$ cat src/rtl/adma_dm_rd_host.sv
// AXI4 read host of the DMA data mover: AR issue, in-order outstanding tracking, R forwarding.
// Optional ADMA_DM_RD_ZERO_ON_ERR_EN zeroes forwarded data on beats with bad RRESP or RID.
module adma_dm_rd_host #(
    parameter int DMA_CHN_NUM    = 4,
    parameter int SRC_ADDR_W     = 32,
    parameter int MST_ID_W       = 5,
    parameter int ATX_LEN_W      = 8,
    parameter int ATX_RESP_W     = 2,
    parameter int ATX_SRC_DATA_W = 256,
    parameter int ATX_NUM_OSTD   = DMA_CHN_NUM,
    parameter int DMA_CHN_NUM_W  = (DMA_CHN_NUM > 1) ? $clog2(DMA_CHN_NUM) : 1
) (
    input  logic                      clk,
    input  logic                      rst,
    input  logic [DMA_CHN_NUM_W-1:0]  atx_chn_id,
    input  logic [MST_ID_W-1:0]       atx_arid,
    input  logic [SRC_ADDR_W-1:0]     atx_araddr,
    input  logic [ATX_LEN_W-1:0]      atx_arlen,
    input  logic [1:0]                atx_arburst,
    input  logic                      atx_vld,
    output logic                      atx_rdy,
    output logic [ATX_SRC_DATA_W-1:0] atx_rdata,
    output logic                      atx_rdata_vld,
    input  logic                      atx_rdata_rdy,
    output logic [DMA_CHN_NUM-1:0]    atx_done,
    output logic [DMA_CHN_NUM-1:0]    atx_src_err,
    output logic [MST_ID_W-1:0]       m_arid_o,
    output logic [SRC_ADDR_W-1:0]     m_araddr_o,
    output logic [ATX_LEN_W-1:0]      m_arlen_o,
    output logic [1:0]                m_arburst_o,
    output logic                      m_arvalid_o,
    input  logic                      m_arready_i,
    input  logic [MST_ID_W-1:0]       m_rid_i,
    input  logic [ATX_SRC_DATA_W-1:0] m_rdata_i,
    input  logic [ATX_RESP_W-1:0]     m_rresp_i,
    input  logic                      m_rlast_i,
    input  logic                      m_rvalid_i,
    output logic                      m_rready_o
);

    localparam int PTR_W = $clog2(ATX_NUM_OSTD);

    logic                     arvalid_q, arvalid_d;
    logic [MST_ID_W-1:0]      arid_q, arid_d;
    logic [SRC_ADDR_W-1:0]    araddr_q, araddr_d;
    logic [ATX_LEN_W-1:0]     arlen_q, arlen_d;
    logic [1:0]               arburst_q, arburst_d;

    logic [DMA_CHN_NUM_W-1:0] fifo_chn_q [ATX_NUM_OSTD];
    logic [MST_ID_W-1:0]      fifo_id_q  [ATX_NUM_OSTD];
    logic [ATX_LEN_W-1:0]     fifo_len_q [ATX_NUM_OSTD];
    logic [PTR_W:0]           wr_ptr_q, wr_ptr_d;
    logic [PTR_W:0]           rd_ptr_q, rd_ptr_d;

    logic [ATX_LEN_W-1:0]     beat_cnt_q, beat_cnt_d;
    logic                     err_q, err_d;
    logic [DMA_CHN_NUM-1:0]   done_q, done_d;
    logic [DMA_CHN_NUM-1:0]   serr_q, serr_d;

    logic                     ostd_empty, ostd_full;
    logic                     push, pop, beat_acc, last_beat;
    logic                     resp_err, id_err, beat_err;
    logic [DMA_CHN_NUM_W-1:0] head_chn;
    logic [MST_ID_W-1:0]      head_id;
    logic [ATX_LEN_W-1:0]     head_len;
    logic [DMA_CHN_NUM-1:0]   chn_oh;

    // Extra pointer bit distinguishes full from empty when the indices match
    assign ostd_empty = (wr_ptr_q == rd_ptr_q);
    assign ostd_full  = (wr_ptr_q[PTR_W] != rd_ptr_q[PTR_W]) &&
                        (wr_ptr_q[PTR_W-1:0] == rd_ptr_q[PTR_W-1:0]);

    assign head_chn = fifo_chn_q[rd_ptr_q[PTR_W-1:0]];
    assign head_id  = fifo_id_q[rd_ptr_q[PTR_W-1:0]];
    assign head_len = fifo_len_q[rd_ptr_q[PTR_W-1:0]];
    assign chn_oh   = DMA_CHN_NUM'(1) << head_chn;

    assign atx_rdy = (~arvalid_q | m_arready_i) & ~ostd_full;
    assign push    = atx_vld & atx_rdy;

    assign m_rready_o    = atx_rdata_rdy & ~ostd_empty;
    assign atx_rdata_vld = m_rvalid_i & ~ostd_empty;
    assign beat_acc      = m_rvalid_i & m_rready_o;

    // Burst end comes from the beat count alone; RLAST is only checked
    assign last_beat = (beat_cnt_q == head_len);
    assign resp_err  = (m_rresp_i != '0);
    assign id_err    = (m_rid_i != head_id);
    assign beat_err  = resp_err | id_err | (m_rlast_i != last_beat);
    assign pop       = beat_acc & last_beat;

`ifdef ADMA_DM_RD_ZERO_ON_ERR_EN
    assign atx_rdata = (resp_err | id_err) ? '0 : m_rdata_i;
`else
    assign atx_rdata = m_rdata_i;
`endif

    assign m_arvalid_o = arvalid_q;
    assign m_arid_o    = arid_q;
    assign m_araddr_o  = araddr_q;
    assign m_arlen_o   = arlen_q;
    assign m_arburst_o = arburst_q;
    assign atx_done    = done_q;
    assign atx_src_err = serr_q;

    always_comb begin
        arvalid_d  = arvalid_q;
        arid_d     = arid_q;
        araddr_d   = araddr_q;
        arlen_d    = arlen_q;
        arburst_d  = arburst_q;
        wr_ptr_d   = wr_ptr_q + {{PTR_W{1'b0}}, push};
        rd_ptr_d   = rd_ptr_q + {{PTR_W{1'b0}}, pop};
        beat_cnt_d = beat_cnt_q;
        err_d      = err_q;
        done_d     = '0;
        serr_d     = '0;

        if (m_arready_i) begin
            arvalid_d = 1'b0;
        end
        if (push) begin
            arvalid_d = 1'b1;
            arid_d    = atx_arid;
            araddr_d  = atx_araddr;
            arlen_d   = atx_arlen;
            arburst_d = atx_arburst;
        end

        if (beat_acc) begin
            if (last_beat) begin
                beat_cnt_d = '0;
                err_d      = 1'b0;
                done_d     = chn_oh;
                serr_d     = (err_q | beat_err) ? chn_oh : '0;
            end else begin
                beat_cnt_d = beat_cnt_q + 1'b1;
                err_d      = err_q | beat_err;
            end
        end
    end

    always_ff @(posedge clk) begin
        if (rst) begin
            arvalid_q  <= 1'b0;
            arid_q     <= '0;
            araddr_q   <= '0;
            arlen_q    <= '0;
            arburst_q  <= '0;
            wr_ptr_q   <= '0;
            rd_ptr_q   <= '0;
            beat_cnt_q <= '0;
            err_q      <= 1'b0;
            done_q     <= '0;
            serr_q     <= '0;
        end else begin
            arvalid_q  <= arvalid_d;
            arid_q     <= arid_d;
            araddr_q   <= araddr_d;
            arlen_q    <= arlen_d;
            arburst_q  <= arburst_d;
            wr_ptr_q   <= wr_ptr_d;
            rd_ptr_q   <= rd_ptr_d;
            beat_cnt_q <= beat_cnt_d;
            err_q      <= err_d;
            done_q     <= done_d;
            serr_q     <= serr_d;
        end
    end

    // Entry storage needs no reset: the pointers define validity
    always_ff @(posedge clk) begin
        if (push) begin
            fifo_chn_q[wr_ptr_q[PTR_W-1:0]] <= atx_chn_id;
            fifo_id_q[wr_ptr_q[PTR_W-1:0]]  <= atx_arid;
            fifo_len_q[wr_ptr_q[PTR_W-1:0]] <= atx_arlen;
        end
    end

endmodule

$ cat config.mk
export PLATFORM = ihp-sg13g2
export DESIGN_NAME = adma_dm_rd_host
export DESIGN_NICKNAME = d
export VERILOG_FILES = /design/src/rtl/adma_dm_rd_host.sv
export SDC_FILE = /design/constraint.sdc
export NUM_CORES = 1
export LEC_CHECK = 0
export BUFFER_PORTS_ARGS = -buffer_cell sg13g2_buf_2
export CORE_MARGIN = 25
export CORE_UTILIZATION = 30
export CTS_CLUSTER_DIAMETER = 30
export CTS_CLUSTER_SIZE = 4
export DETAILED_ROUTE_END_ITERATION = 7
export PLACE_DENSITY = 0.62
export SKIP_CTS_REPAIR_TIMING = 1
export SYNTH_ARGS = -nofsm -noshare
export SYNTH_HDL_FRONTEND = slang
export SYNTH_SLANG_ARGS = --single-unit
$ cat constraint.sdc
create_clock -name clk -period 4.8 [get_ports clk]
set_clock_uncertainty 0.15 [all_clocks]
set_input_delay 0.24 -clock clk [delete_from_list [all_inputs] [get_ports clk]]
set_output_delay 0.24 -clock clk [all_outputs]
set_load 0.03 [all_outputs]
==> reports/qor.txt, run 1 <==
Cell family contributing the most delay on the critical path -> simple AND/OR/NAND/NOR gates
WP data required -> 4890 ps
Yosys reg bits -> 131
Failing checks -> fanout limit
WL/cell -> 43.1 um
Critical-path cell list -> buf_1, buf_1, mux4_1, xnor2_1, nand4_1, nor3_2, nand3b_1, nor3_1
GRT overflow -> 0
Max Cap Viol -> 0
Ys Warns -> 1
Final-stage net count -> 1,166
Critical path arrival -> 2620 ps
Final ANT Viol Nets -> 0
RSZ-0062 raised after global routing -> no
Max frequency -> 395 MHz
# diodes -> 0
Gr usage total -> 7.06%
Max incr delay on CP -> 370 ps
Initial DRC count -> 165
Final worst slack -> 2270 ps
Overall power -> 3.51 mW
H-tree depth -> 5
Buf+Inv Stages, Crit Path -> 2
Mapped cell area -> 12,500 sq um
DRC violations left -> 0
TritonCTS clock tree -> built
Post-layout util -> 36.8%
Setup TNS -> 0 ps
Post-synthesis cell type count -> 28
Critical path type -> flip-flop to flip-flop
Tapcells -> 0
Hold Path Class -> input pin to flip-flop
Inserted Clock Buffers -> 49
Slowest-stage cell, CP -> buf_1
Post-synthesis sequential area ratio -> 51.2%
Initial core utilization -> 30.7%
Flop-to-flop setup slack -> 2270 ps
Drt pass-1 iters -> 4
Die footprint -> 64,700 sq um
I/O pin total -> 634
Worst-skew pair later-pin latency -> 370 ps
Slew at the pin closest to its max-slew limit -> 538 ps
Pin count of the biggest net entering global routing -> 17
First-pass GRT wire length -> 47,300 um
Status -> finished with violations
Vias/cell -> 5.50
Vias in the first global route -> 4,839
Clock transition at path regs -> 20 ps
Power per cell area -> 234 nW/um^2
GPL Wtd Cong -> 0.633
Metal2 Routed Length -> 18,800 um
Peak supply drop -> 0.00809 V
Layout cell share with drive strength beyond 1 -> 20.3%
HPWL Detailed -> 30,700 um
Post-synth top area share -> 51.2%
Startpoint types -> flip-flop
Avg Synthesized Cell Area -> 16.8 sq um
Area Overhead vs Synth -> 19.8%
DR vias -> 4,664
Critical path endpoint category -> flip-flop
CP dominant cell by count -> buf_1
Final Hold Viols -> 0
Mapped Cells -> 748
Die X-Extent -> 254 um
Final wirelength -> 36,600 um
Top cell type by total area after synthesis -> dfrbpq_1
Placeable core area -> 40,800 sq um
Num Clock Sinks -> 131
Initial antenna violation count -> 0
# rows -> 53
Relative slew slack -> 78.5%
Metal3 WL post-DR -> 15,900 um
Synth area leaders -> dfrbpq_1 (51%), buf_1 (16%), mux2_1 (9.4%)
Slew Limit Fails -> 0
Period utilization -> 52.7%
CTS root buffer -> buf_8
Number of max-fanout violations in the final report -> 1
Lkg Pwr -> 1710 nW
Die Y -> 254 um
Final Critical Period -> 2530 ps
Critical path fanouts, max -> 8
Clk buf depth -> 3
Final Setup Violations -> 0
Metal4 WL -> 1640 um
IO buf count -> 121
Pre-CTS setup slack -> 2280 ps
-- cells by family after synthesis --
kind of cell	count (synthesis)	synth area share, %
xor gates and xnor gates	31	3.59
and+or+nand+nor	159	10.2
DFF	131	51.2
muxes	78	13.4
buffers and inverters	296	17.8
AOI/OAI and AO/OA	52	3.79
other	1	0.0579
-- synth_stat cells --
| library cell | count |
|---|---|
| nor3_1 | 7 |
| inv_1 | 5 |
| and2_1 | 5 |
| buf_4 | 1 |
| and4_1 | 1 |
| tiehi | 1 |
| nand4_1 | 5 |
| a21o_1 | 1 |
| mux4_1 | 13 |
| nand3_1 | 5 |
| o21ai_1 | 1 |
| nor3_2 | 2 |
| nor2b_1 | 1 |
| mux2_1 | 65 |
| buf_16 | 1 |
| nand2_1 | 102 |
| a21oi_1 | 50 |
| and3_1 | 1 |
| nand3b_1 | 5 |
| xnor2_1 | 21 |
| buf_1 | 279 |
| nor2_1 | 21 |
| buf_2 | 8 |
| or2_1 | 2 |
| buf_8 | 2 |
| dfrbpq_1 | 131 |
| xor2_1 | 10 |
| nor4_1 | 2 |
-- report_power, final --
group | switching, mW | total, mW | internal (mW)
Clock | 0.400 | 1.39 | 0.988
Combinational | 0.135 | 0.322 | 0.187
Sequential | 0.0679 | 1.80 | 1.73
Total | 0.603 | 3.51 | 2.91
-- placed cells by master, fill, tap and decap left out, types with 2 or more instances in the layout --
| cell | Yosys | final |
|---|---|---|
| nand3b_1 | 5 | 5 |
| dfrbpq_1 | 131 | 131 |
| nor4_1 | 2 | 2 |
| nand4_1 | 5 | 5 |
| nor3_1 | 7 | 7 |
| xor2_1 | 10 | 10 |
| xnor2_1 | 21 | 21 |
| a21oi_1 | 50 | 50 |
| buf_1 | 279 | 34 |
| tiehi | 1 | 131 |
| and2_1 | 5 | 5 |
| nor3_2 | 2 | 2 |
| mux2_1 | 65 | 65 |
| buf_2 | 8 | 121 |
| buf_8 | 2 | 33 |
| dlygate4sd3_1 | 0 | 54 |
| mux4_1 | 13 | 13 |
| buf_16 | 1 | 16 |
| or2_1 | 2 | 2 |
| nand3_1 | 5 | 5 |
| inv_1 | 5 | 8 |
| nor2_1 | 21 | 21 |
| nand2_1 | 102 | 102 |
-- per-layer routing --
layer   part of all wire, %  GRT usage, %  vias up
Metal1                    -             -     2370
Metal2                   51          16.0     2127
Metal3                   43          11.1      159
Metal4                  4.5          1.49        8
Metal5                 0.76         0.207        -
-- per-stage QoR --
| step | cell area [sq um] | hold slack (ps) | cells |
|---|---|---|---|
| 2_1_floorplan | 13500 | 124 | 878 |
| 3_3_place_gp | 12600 | 137 | 742 |
| 3_5_place_dp | 12600 | 142 | 742 |
| 4_1_cts | 14100 | -127 | 794 |
| 5_1_grt | 15000 | 73.0 | 848 |
| 6_report | 15000 | 72.2 | 848 |
-- final cells by class --
cell class / count / area [sq um]
clock inverters: 3 / 16.3
flip-flops and latches: 131 / 6420
inverters: 5 / 27.2
repair buffers: 209 / 2230
clock buffers: 49 / 1500
multi-input cells: 320 / 3870
fillers: 2572 / 25800
tie cells: 131 / 951
-- final timing paths --
kind | startpoint | to | cells after the start
worst min register to register | m_araddr_o[24]$_SDFFE_PP0P_ | m_araddr_o[24]$_SDFFE_PP0P_ | 2
worst max-delay path | rd_ptr_q[0]$_SDFF_PP0_ | atx_src_err[1]$_SDFF_PP0_ | 8
worst max register to register | rd_ptr_q[0]$_SDFF_PP0_ | atx_src_err[1]$_SDFF_PP0_ | 8
worst min-delay path | atx_rdata_rdy | err_q$_SDFFE_PP0P_ | 4
-- registers in the layout, summed over array words and instances (netlist names), 3 cells and up --
name / count
fifo_len_q: 32
fifo_chn_q: 8
rd_ptr_q: 3
m_arlen_o: 8
beat_cnt_q: 8
m_arid_o: 5
wr_ptr_q: 3
fifo_id_q: 20
atx_src_err: 4
atx_done: 4
m_araddr_o: 32
-- worst reg2reg max path, stage delays in order, from the launching register on --
cell and delay [ps]:
dfrbpq_1 290, buf_1 370, buf_1 360, mux4_1 320, xnor2_1 80, nand4_1 260, nor3_2 230, nand3b_1 220
nor3_1 130
No activity file was read; power rests on OpenSTA's default activity.
==> run 2: changes to the inputs <==
--- a/config.mk
+++ b/config.mk
@@ -11,7 +11,7 @@
 export CTS_CLUSTER_DIAMETER = 30
 export CTS_CLUSTER_SIZE = 4
 export DETAILED_ROUTE_END_ITERATION = 7
-export PLACE_DENSITY = 0.62
+export PLACE_DENSITY = 0.65
 export SKIP_CTS_REPAIR_TIMING = 1
 export SYNTH_ARGS = -nofsm -noshare
 export SYNTH_HDL_FRONTEND = slang
==> constraint.sdc (replaced) <==
create_clock -name clk -period 2.3 [get_ports clk]
set_clock_uncertainty 0.15 [all_clocks]
set_input_delay 0.115 -clock clk [delete_from_list [all_inputs] [get_ports clk]]
set_output_delay 0.115 -clock clk [all_outputs]
set_load 0.03 [all_outputs]
==> run 2 against run 1 <==
The run still ends with fanout limit unresolved. First-iteration DRC count up 27%. Register-to-register slack lost 2000 ps. Flip-flop and latch count unchanged. Final cell count up 0.83%. Count of clock-buffer cells in the layout is the same. Largest cell class unchanged.
==> reports/qor.txt, run 2 (synthesis results as in run 1) <==
Max frequency -> 494 MHz (was 395 MHz)
Max Cap Viol -> 0 (unchanged)
FF-to-FF End -> atx_src_err[0]$_SDFF_PP0_ (was atx_src_err[1]$_SDFF_PP0_)
Crit path capture -> atx_src_err[0]$_SDFF_PP0_ (was atx_src_err[1]$_SDFF_PP0_)
Initial core utilization -> 30.7% (unchanged)
Critical path endpoint category -> flip-flop (unchanged)
Number of max-fanout violations in the final report -> 1 (unchanged)
Slew Limit Fails -> 0 (unchanged)
GRT overflow -> 0 (unchanged)
Clock transition at path regs -> 20 ps (about the same)
# rows -> 53 (unchanged)
# diodes -> 0 (unchanged)
Startpoint types -> flip-flop (unchanged)
RR Startpoint -> rd_ptr_q[0]$_SDFF_PP0_ (unchanged)
Reg2Reg Depth -> 7 (was 8)
Die X-Extent -> 254 um (unchanged)
Final Critical Period -> 2030 ps (was 2530 ps)
Die footprint -> 64,700 sq um (unchanged)
Final Hold Viols -> 0 (unchanged)
Lkg Pwr -> 1720 nW (was 1710 nW)
Sequential Power Share -> 51.2% (was 51.3%)
Placeable core area -> 40,800 sq um (unchanged)
Die Y -> 254 um (unchanged)
Slowest-stage cell, CP -> mux4_1 (was buf_1)
CTS root buffer -> buf_8 (unchanged)
Inserted Clock Buffers -> 49 (unchanged)
Slew at the pin closest to its max-slew limit -> 350 ps (was 538 ps)
WP data required -> 2390 ps (was 4890 ps)
Period utilization -> 88.1% (was 52.7%)
Status -> finished with violations (unchanged)
Max incr delay on CP -> 320 ps (was 370 ps)
Area Overhead vs Synth -> 20.5% (was 19.8%)
Relative slew slack -> 86.0% (was 78.5%)
Final wirelength -> 35,900 um (was 36,600 um)
Gr usage total -> 6.90% (was 7.06%)
Worst-skew pair later-pin latency -> 380 ps (was 370 ps)
Critical-path cell list -> buf_1, mux4_1, xnor2_1, nand4_1, nor3_2, nand3b_1, nor3_1 (was buf_1, buf_1, mux4_1, xnor2_1, nand4_1, nor3_2, nand3b_1, nor3_1)
RSZ-0062 raised after global routing -> no (unchanged)
Placed instance area -> 12,700 sq um (was 12,600 sq um)
HPWL Detailed -> 29,800 um (was 30,700 um)
Num Clock Sinks -> 131 (unchanged)
# fillers -> 2,512 (was 2,572)
Hold Path Class -> input pin to flip-flop (unchanged)
H-tree depth -> 5 (unchanged)
Fin area -> 15,100 sq um (was 15,000 sq um)
IO buf count -> 121 (unchanged)
Logic pwr share -> 9.3% (was 9.2%)
Peak supply drop -> 0.00805 V (was 0.00809 V)
Drt pass-1 iters -> 4 (unchanged)
Worst setup startpoint -> rd_ptr_q[0]$_SDFF_PP0_ (unchanged)
Vias in the first global route -> 4,966 (was 4,839)
Overall power -> 7.34 mW (was 3.51 mW)
Clk buf depth -> 3 (unchanged)
First-pass GRT wire length -> 46,800 um (was 47,300 um)
Final Instance Count excl. Fillers -> 855 (was 848)
WL/cell -> 42.0 um (was 43.1 um)
Clk pwr share -> 39.6% (about the same)
GPL Wtd Cong -> 0.616 (was 0.633)
Tapcells -> 0 (unchanged)
DR vias -> 4,789 (was 4,664)
Final-stage net count -> 1,173 (was 1,166)
Initial DRC count -> 210 (was 165)
Hold slack -> 59.4 ps (was 72.2 ps)
Final Setup Violations -> 0 (unchanged)
Power per cell area -> 487 nW/um^2 (was 234 nW/um^2)
Critical path type -> flip-flop to flip-flop (unchanged)
Flop-to-flop setup slack -> 270 ps (was 2270 ps)
Vias/cell -> 5.60 (was 5.50)
I/O pin total -> 634 (unchanged)
Most frequent cells in the layout -> dfrbpq_1 (131), tiehi (131), buf_2 (126) (was dfrbpq_1 (131), tiehi (131), buf_2 (121))
Layout cell share with drive strength beyond 1 -> 20.7% (was 20.3%)
Dpl cells -> 747 (was 742)
Setup TNS -> 0 ps (unchanged)
Critical path arrival -> 2120 ps (was 2620 ps)
Critical path fanouts, max -> 7 (was 8)
Final ANT Viol Nets -> 0 (unchanged)
Failing checks -> fanout limit (unchanged)
DRC violations left -> 0 (unchanged)
Pin count of the biggest net entering global routing -> 17 (unchanged)
Sw frac -> 17.3% (was 17.2%)
TritonCTS clock tree -> built (unchanged)
Int Pwr -> 6.07 mW (was 2.91 mW)
Initial antenna violation count -> 0 (unchanged)
NetSw -> 1.27 mW (was 0.603 mW)
==> run 2: cell types whose count changed in the layout (fill, tap and decap cells not counted) <==
cell / previous run / this run
dlygate4sd3_1: 54 / 56
buf_2: 121 / 126
==> run 2: area by class of cell <==
class / count / area (sq um) / share of cell area (%)
Clock inverter: 3 / 16.3 / 0.108
Tie cell: 131 / 951 / 6.30
Clock buffer: 49 / 1500 / 9.97
Inverter: 5 / 27.2 / 0.180
Multi-Input combinational cell: 320 / 3870 / 25.7
Sequential cell: 131 / 6420 / 42.5
Timing Repair Buffer: 216 / 2300 / 15.3
==> run 2: worst min-delay path by stage <==
stage	from	endpoint	slack, ps	cells past startpoint
after global routing	m_rresp_i[1]	err_q$_SDFFE_PP0P_	40	6
after floorplan	atx_araddr[0]	m_araddr_o[0]$_SDFFE_PP0P_	70	2
final	m_rresp_i[1]	err_q$_SDFFE_PP0P_	60	6
after detailed placement	m_rdata_i[103]	atx_rdata[103]	80	0
after CTS	atx_arburst[0]	m_arburst_o[0]$_SDFFE_PP0P_	-260	3
after global placement	m_rdata_i[103]	atx_rdata[103]	80	0
==> run 2: metrics by stage <==
stage / setup WS, ps / utilization, %
2_1_floorplan: 641 / -
3_3_place_gp: 248 / 31.0
3_5_place_dp: 262 / 31.0
4_1_cts: 244 / 34.8
5_1_grt: 139 / 37.0
6_report: 275 / 37.0
==> run 2: metal layers <==
metal	GRT usage, %	vias to the layer above	wire (um)
Metal2	15.7	2190	18300
Metal4	1.25	12	1580
Metal3	11.1	194	15800
Metal1	-	2393	-
Metal5	0.176	-	241
==> run 2: power groups by stage <==
stage | logic (mW) | registers, mW | clock network, mW
floorplan | 0.726 | 3.77 | 0
global placement | 0.607 | 3.79 | 0
detailed placement | 0.617 | 3.79 | 0
CTS | 0.622 | 3.76 | 2.95
global route | 0.746 | 3.79 | 3.06
finish | 0.679 | 3.76 | 2.91
==> run 2: critical path, delay by kind of cell (launching register included) <==
kind | cells | cell delay (ps)
buffers and inverters | 1 | 310
DFF | 1 | 200
xor gates and xnor gates | 1 | 80
muxes | 1 | 320
and+or+nand+nor | 4 | 840
==> run 3: changes to the inputs <==
--- a/config.mk
+++ b/config.mk
@@ -11,6 +11,7 @@
 export CTS_CLUSTER_DIAMETER = 30
 export CTS_CLUSTER_SIZE = 4
 export DETAILED_ROUTE_END_ITERATION = 7
+export GPL_TIMING_DRIVEN = 0
 export PLACE_DENSITY = 0.65
 export SKIP_CTS_REPAIR_TIMING = 1
 export SYNTH_ARGS = -nofsm -noshare
==> run 3 against run 2 <==
Critical path depth up 4. Cell area up 29%. The flow finishes with violations (hold timing, fanout limit). Largest cell class is now buffers. Flip-flop and latch count did not move. Utilization increased by 11 points. Register-to-register slack got worse by 140 ps. Maximum frequency shrank 6.6%. Sequential share of layout area decreased by 9.6 points. Total power is 7.1% higher.
==> reports/qor.txt, run 3 (synthesis results as in run 1) <==
Status -> finished with violations (unchanged)
Failing checks -> hold timing, fanout limit (was fanout limit)
Placed instance area -> 17,100 sq um (was 12,700 sq um)
Relative slew slack -> 87.3% (was 86.0%)
Number of max-fanout violations in the final report -> 1 (unchanged)
Vias in the first global route -> 6,721 (was 4,966)
Layout cell share with drive strength beyond 1 -> 32.1% (was 20.7%)
Final-stage net count -> 1,705 (was 1,173)
Metal2 Use GR -> 22.5% (was 15.7%)
CP dominant cell by count -> buf_2
Die X-Extent -> 254 um (unchanged)
Clk buf depth -> 3 (unchanged)
Most frequent cells in the layout -> buf_2 (389), buf_1 (300), dfrbpq_1 (131), tiehi (131), nand2_1 (102) (was dfrbpq_1 (131), tiehi (131), buf_2 (126))
I/O pin total -> 634 (unchanged)
Die Y -> 254 um (unchanged)
First-pass GRT wire length -> 65,500 um (was 46,800 um)
Critical-path cell list -> buf_8, buf_2, buf_4, buf_1, mux4_1, xnor2_1, nand4_1, buf_2, nor3_2, nand3b_1, nor3_1 (was buf_1, mux4_1, xnor2_1, nand4_1, nor3_2, nand3b_1, nor3_1)
Dpl cells -> 1,278 (was 747)
Initial DRC count -> 308 (was 210)
Area Overhead vs Synth -> 55.7% (was 20.5%)
CTS root buffer -> buf_8 (unchanged)
WP data required -> 2370 ps (was 2390 ps)
Critical path type -> flip-flop to flip-flop (unchanged)
Max Cap Viol -> 0 (unchanged)
Placeable core area -> 40,800 sq um (unchanged)
WL/cell -> 36.3 um (was 42.0 um)
Vias/cell -> 4.90 (was 5.60)
# diodes -> 0 (unchanged)
Hold Path Class -> input pin to flip-flop (unchanged)
Drt pass-1 iters -> 4 (unchanged)
Post-layout util -> 47.8% (was 37.0%)
Pin count of the biggest net entering global routing -> 17 (unchanged)
IO buf count -> 376 (was 121)
Worst-skew pair later-pin latency -> 370 ps (was 380 ps)
Slew Limit Fails -> 0 (unchanged)
Critical path fanouts, max -> 8 (was 7)
Slew at the pin closest to its max-slew limit -> 319 ps (was 350 ps)
Power per cell area -> 403 nW/um^2 (was 487 nW/um^2)
Final Setup Violations -> 0 (unchanged)
Peak supply drop -> 0.00880 V (was 0.00805 V)
TritonCTS clock tree -> built (unchanged)
DRC violations left -> 0 (unchanged)
DR vias -> 6,794 (was 4,789)
Critical path endpoint category -> flip-flop (unchanged)
H-tree depth -> 5 (unchanged)
# rows -> 53 (unchanged)
Max frequency -> 461 MHz (was 494 MHz)
Die footprint -> 64,700 sq um (unchanged)
Slowest-stage cell, CP -> buf_1 (was mux4_1)
Busiest grt layer -> Metal2 (unchanged)
Max incr delay on CP -> 240 ps (was 320 ps)
Initial antenna violation count -> 0 (unchanged)
Inserted Clock Buffers -> 49 (unchanged)
Commonest non-fill, non-tap cell in the layout -> buf_2
Metal3 usage -> 16.3% (was 11.1%)
RSZ-0062 raised after global routing -> no (unchanged)
GRT overflow -> 0 (unchanged)
Lkg Pwr -> 1480 nW (was 1720 nW)
Num Clock Sinks -> 131 (unchanged)
Initial core utilization -> 30.7% (unchanged)
Final Instance Count excl. Fillers -> 1,387 (was 855)
Final ANT Viol Nets -> 0 (unchanged)
Final Hold Viols -> 3 (was 0)
Period utilization -> 94.3% (was 88.1%)
GR Util Metal4 -> 0.420% (was 1.25%)
Fin area -> 19,500 sq um (was 15,100 sq um)
Hold slack -> -20.5 ps (was 59.4 ps)
Final wirelength -> 50,400 um (was 35,900 um)
Critical path arrival -> 2240 ps (was 2120 ps)
Tapcells -> 0 (unchanged)
HPWL Detailed -> 44,200 um (was 29,800 um)
Final Critical Period -> 2170 ps (was 2030 ps)
Clock transition at path regs -> 20 ps (about the same)
Gr usage total -> 9.66% (was 6.90%)
GPL Wtd Cong -> 0.799 (was 0.616)
Startpoint types -> flip-flop (unchanged)
## run 3: final cells by class
| type | count | area (sq um) |
|---|---|---|
| fill | 2349 | 21300 |
| sequential | 131 | 6420 |
| timing repair buffer | 457 | 4510 |
| multi-input combinational | 320 | 3880 |
| buffer | 291 | 2200 |
| clock buffer | 49 | 1500 |
| tie | 131 | 951 |
| inverter | 5 | 27.2 |
| clock inverter | 3 | 16.3 |
## run 3: metal layers
metal | share of wire [%] | routed length, um | vias to the layer above
Metal2 | 50 | 25000 | 3166
Metal5 | 0.0060 | 3 | -
Metal4 | 3.3 | 1660 | 2
Metal3 | 47 | 23800 | 176
Metal1 | - | - | 3450
## run 3: through the flow
step	power, mW	setup slack, ps	TNS [ps]
CTS	7.84	-183	-1590
global route	8.14	13.8	0
finish	7.86	132	0
floorplan	4.49	641	0
global placement	4.90	436	0
detailed placement	4.93	-177	-1260
## run 3: critical path: cells and delay by family (launching register included)
| family | cells | cell delay, ps |
|---|---|---|
| buffers and inverters | 5 | 760 |
| xor gates and xnor gates | 1 | 80 |
| and+or+nand+nor | 4 | 620 |
| DFF | 1 | 190 |
| muxes | 1 | 230 |
## run 3: power breakdown
| part | internal (mW) | switching [mW] |
|---|---|---|
| sequential | 3.61 | 0.130 |
| clock | 2.06 | 0.832 |
| combinational | 0.579 | 0.643 |
## run 3: final timing paths
| path | startpoint | to | slack (ps) | depth (start not counted) |
|---|---|---|---|---|
| worst max-delay path | rd_ptr_q[1]$_SDFF_PP0_ | atx_src_err[0]$_SDFF_PP0_ | 130 | 11 |
| worst min-delay path | m_rvalid_i | err_q$_SDFFE_PP0P_ | -20 | 4 |
| worst max register to register | rd_ptr_q[1]$_SDFF_PP0_ | atx_src_err[0]$_SDFF_PP0_ | 130 | 11 |
| worst min register to register | m_araddr_o[0]$_SDFFE_PP0P_ | m_araddr_o[0]$_SDFFE_PP0P_ | 150 | 2 |
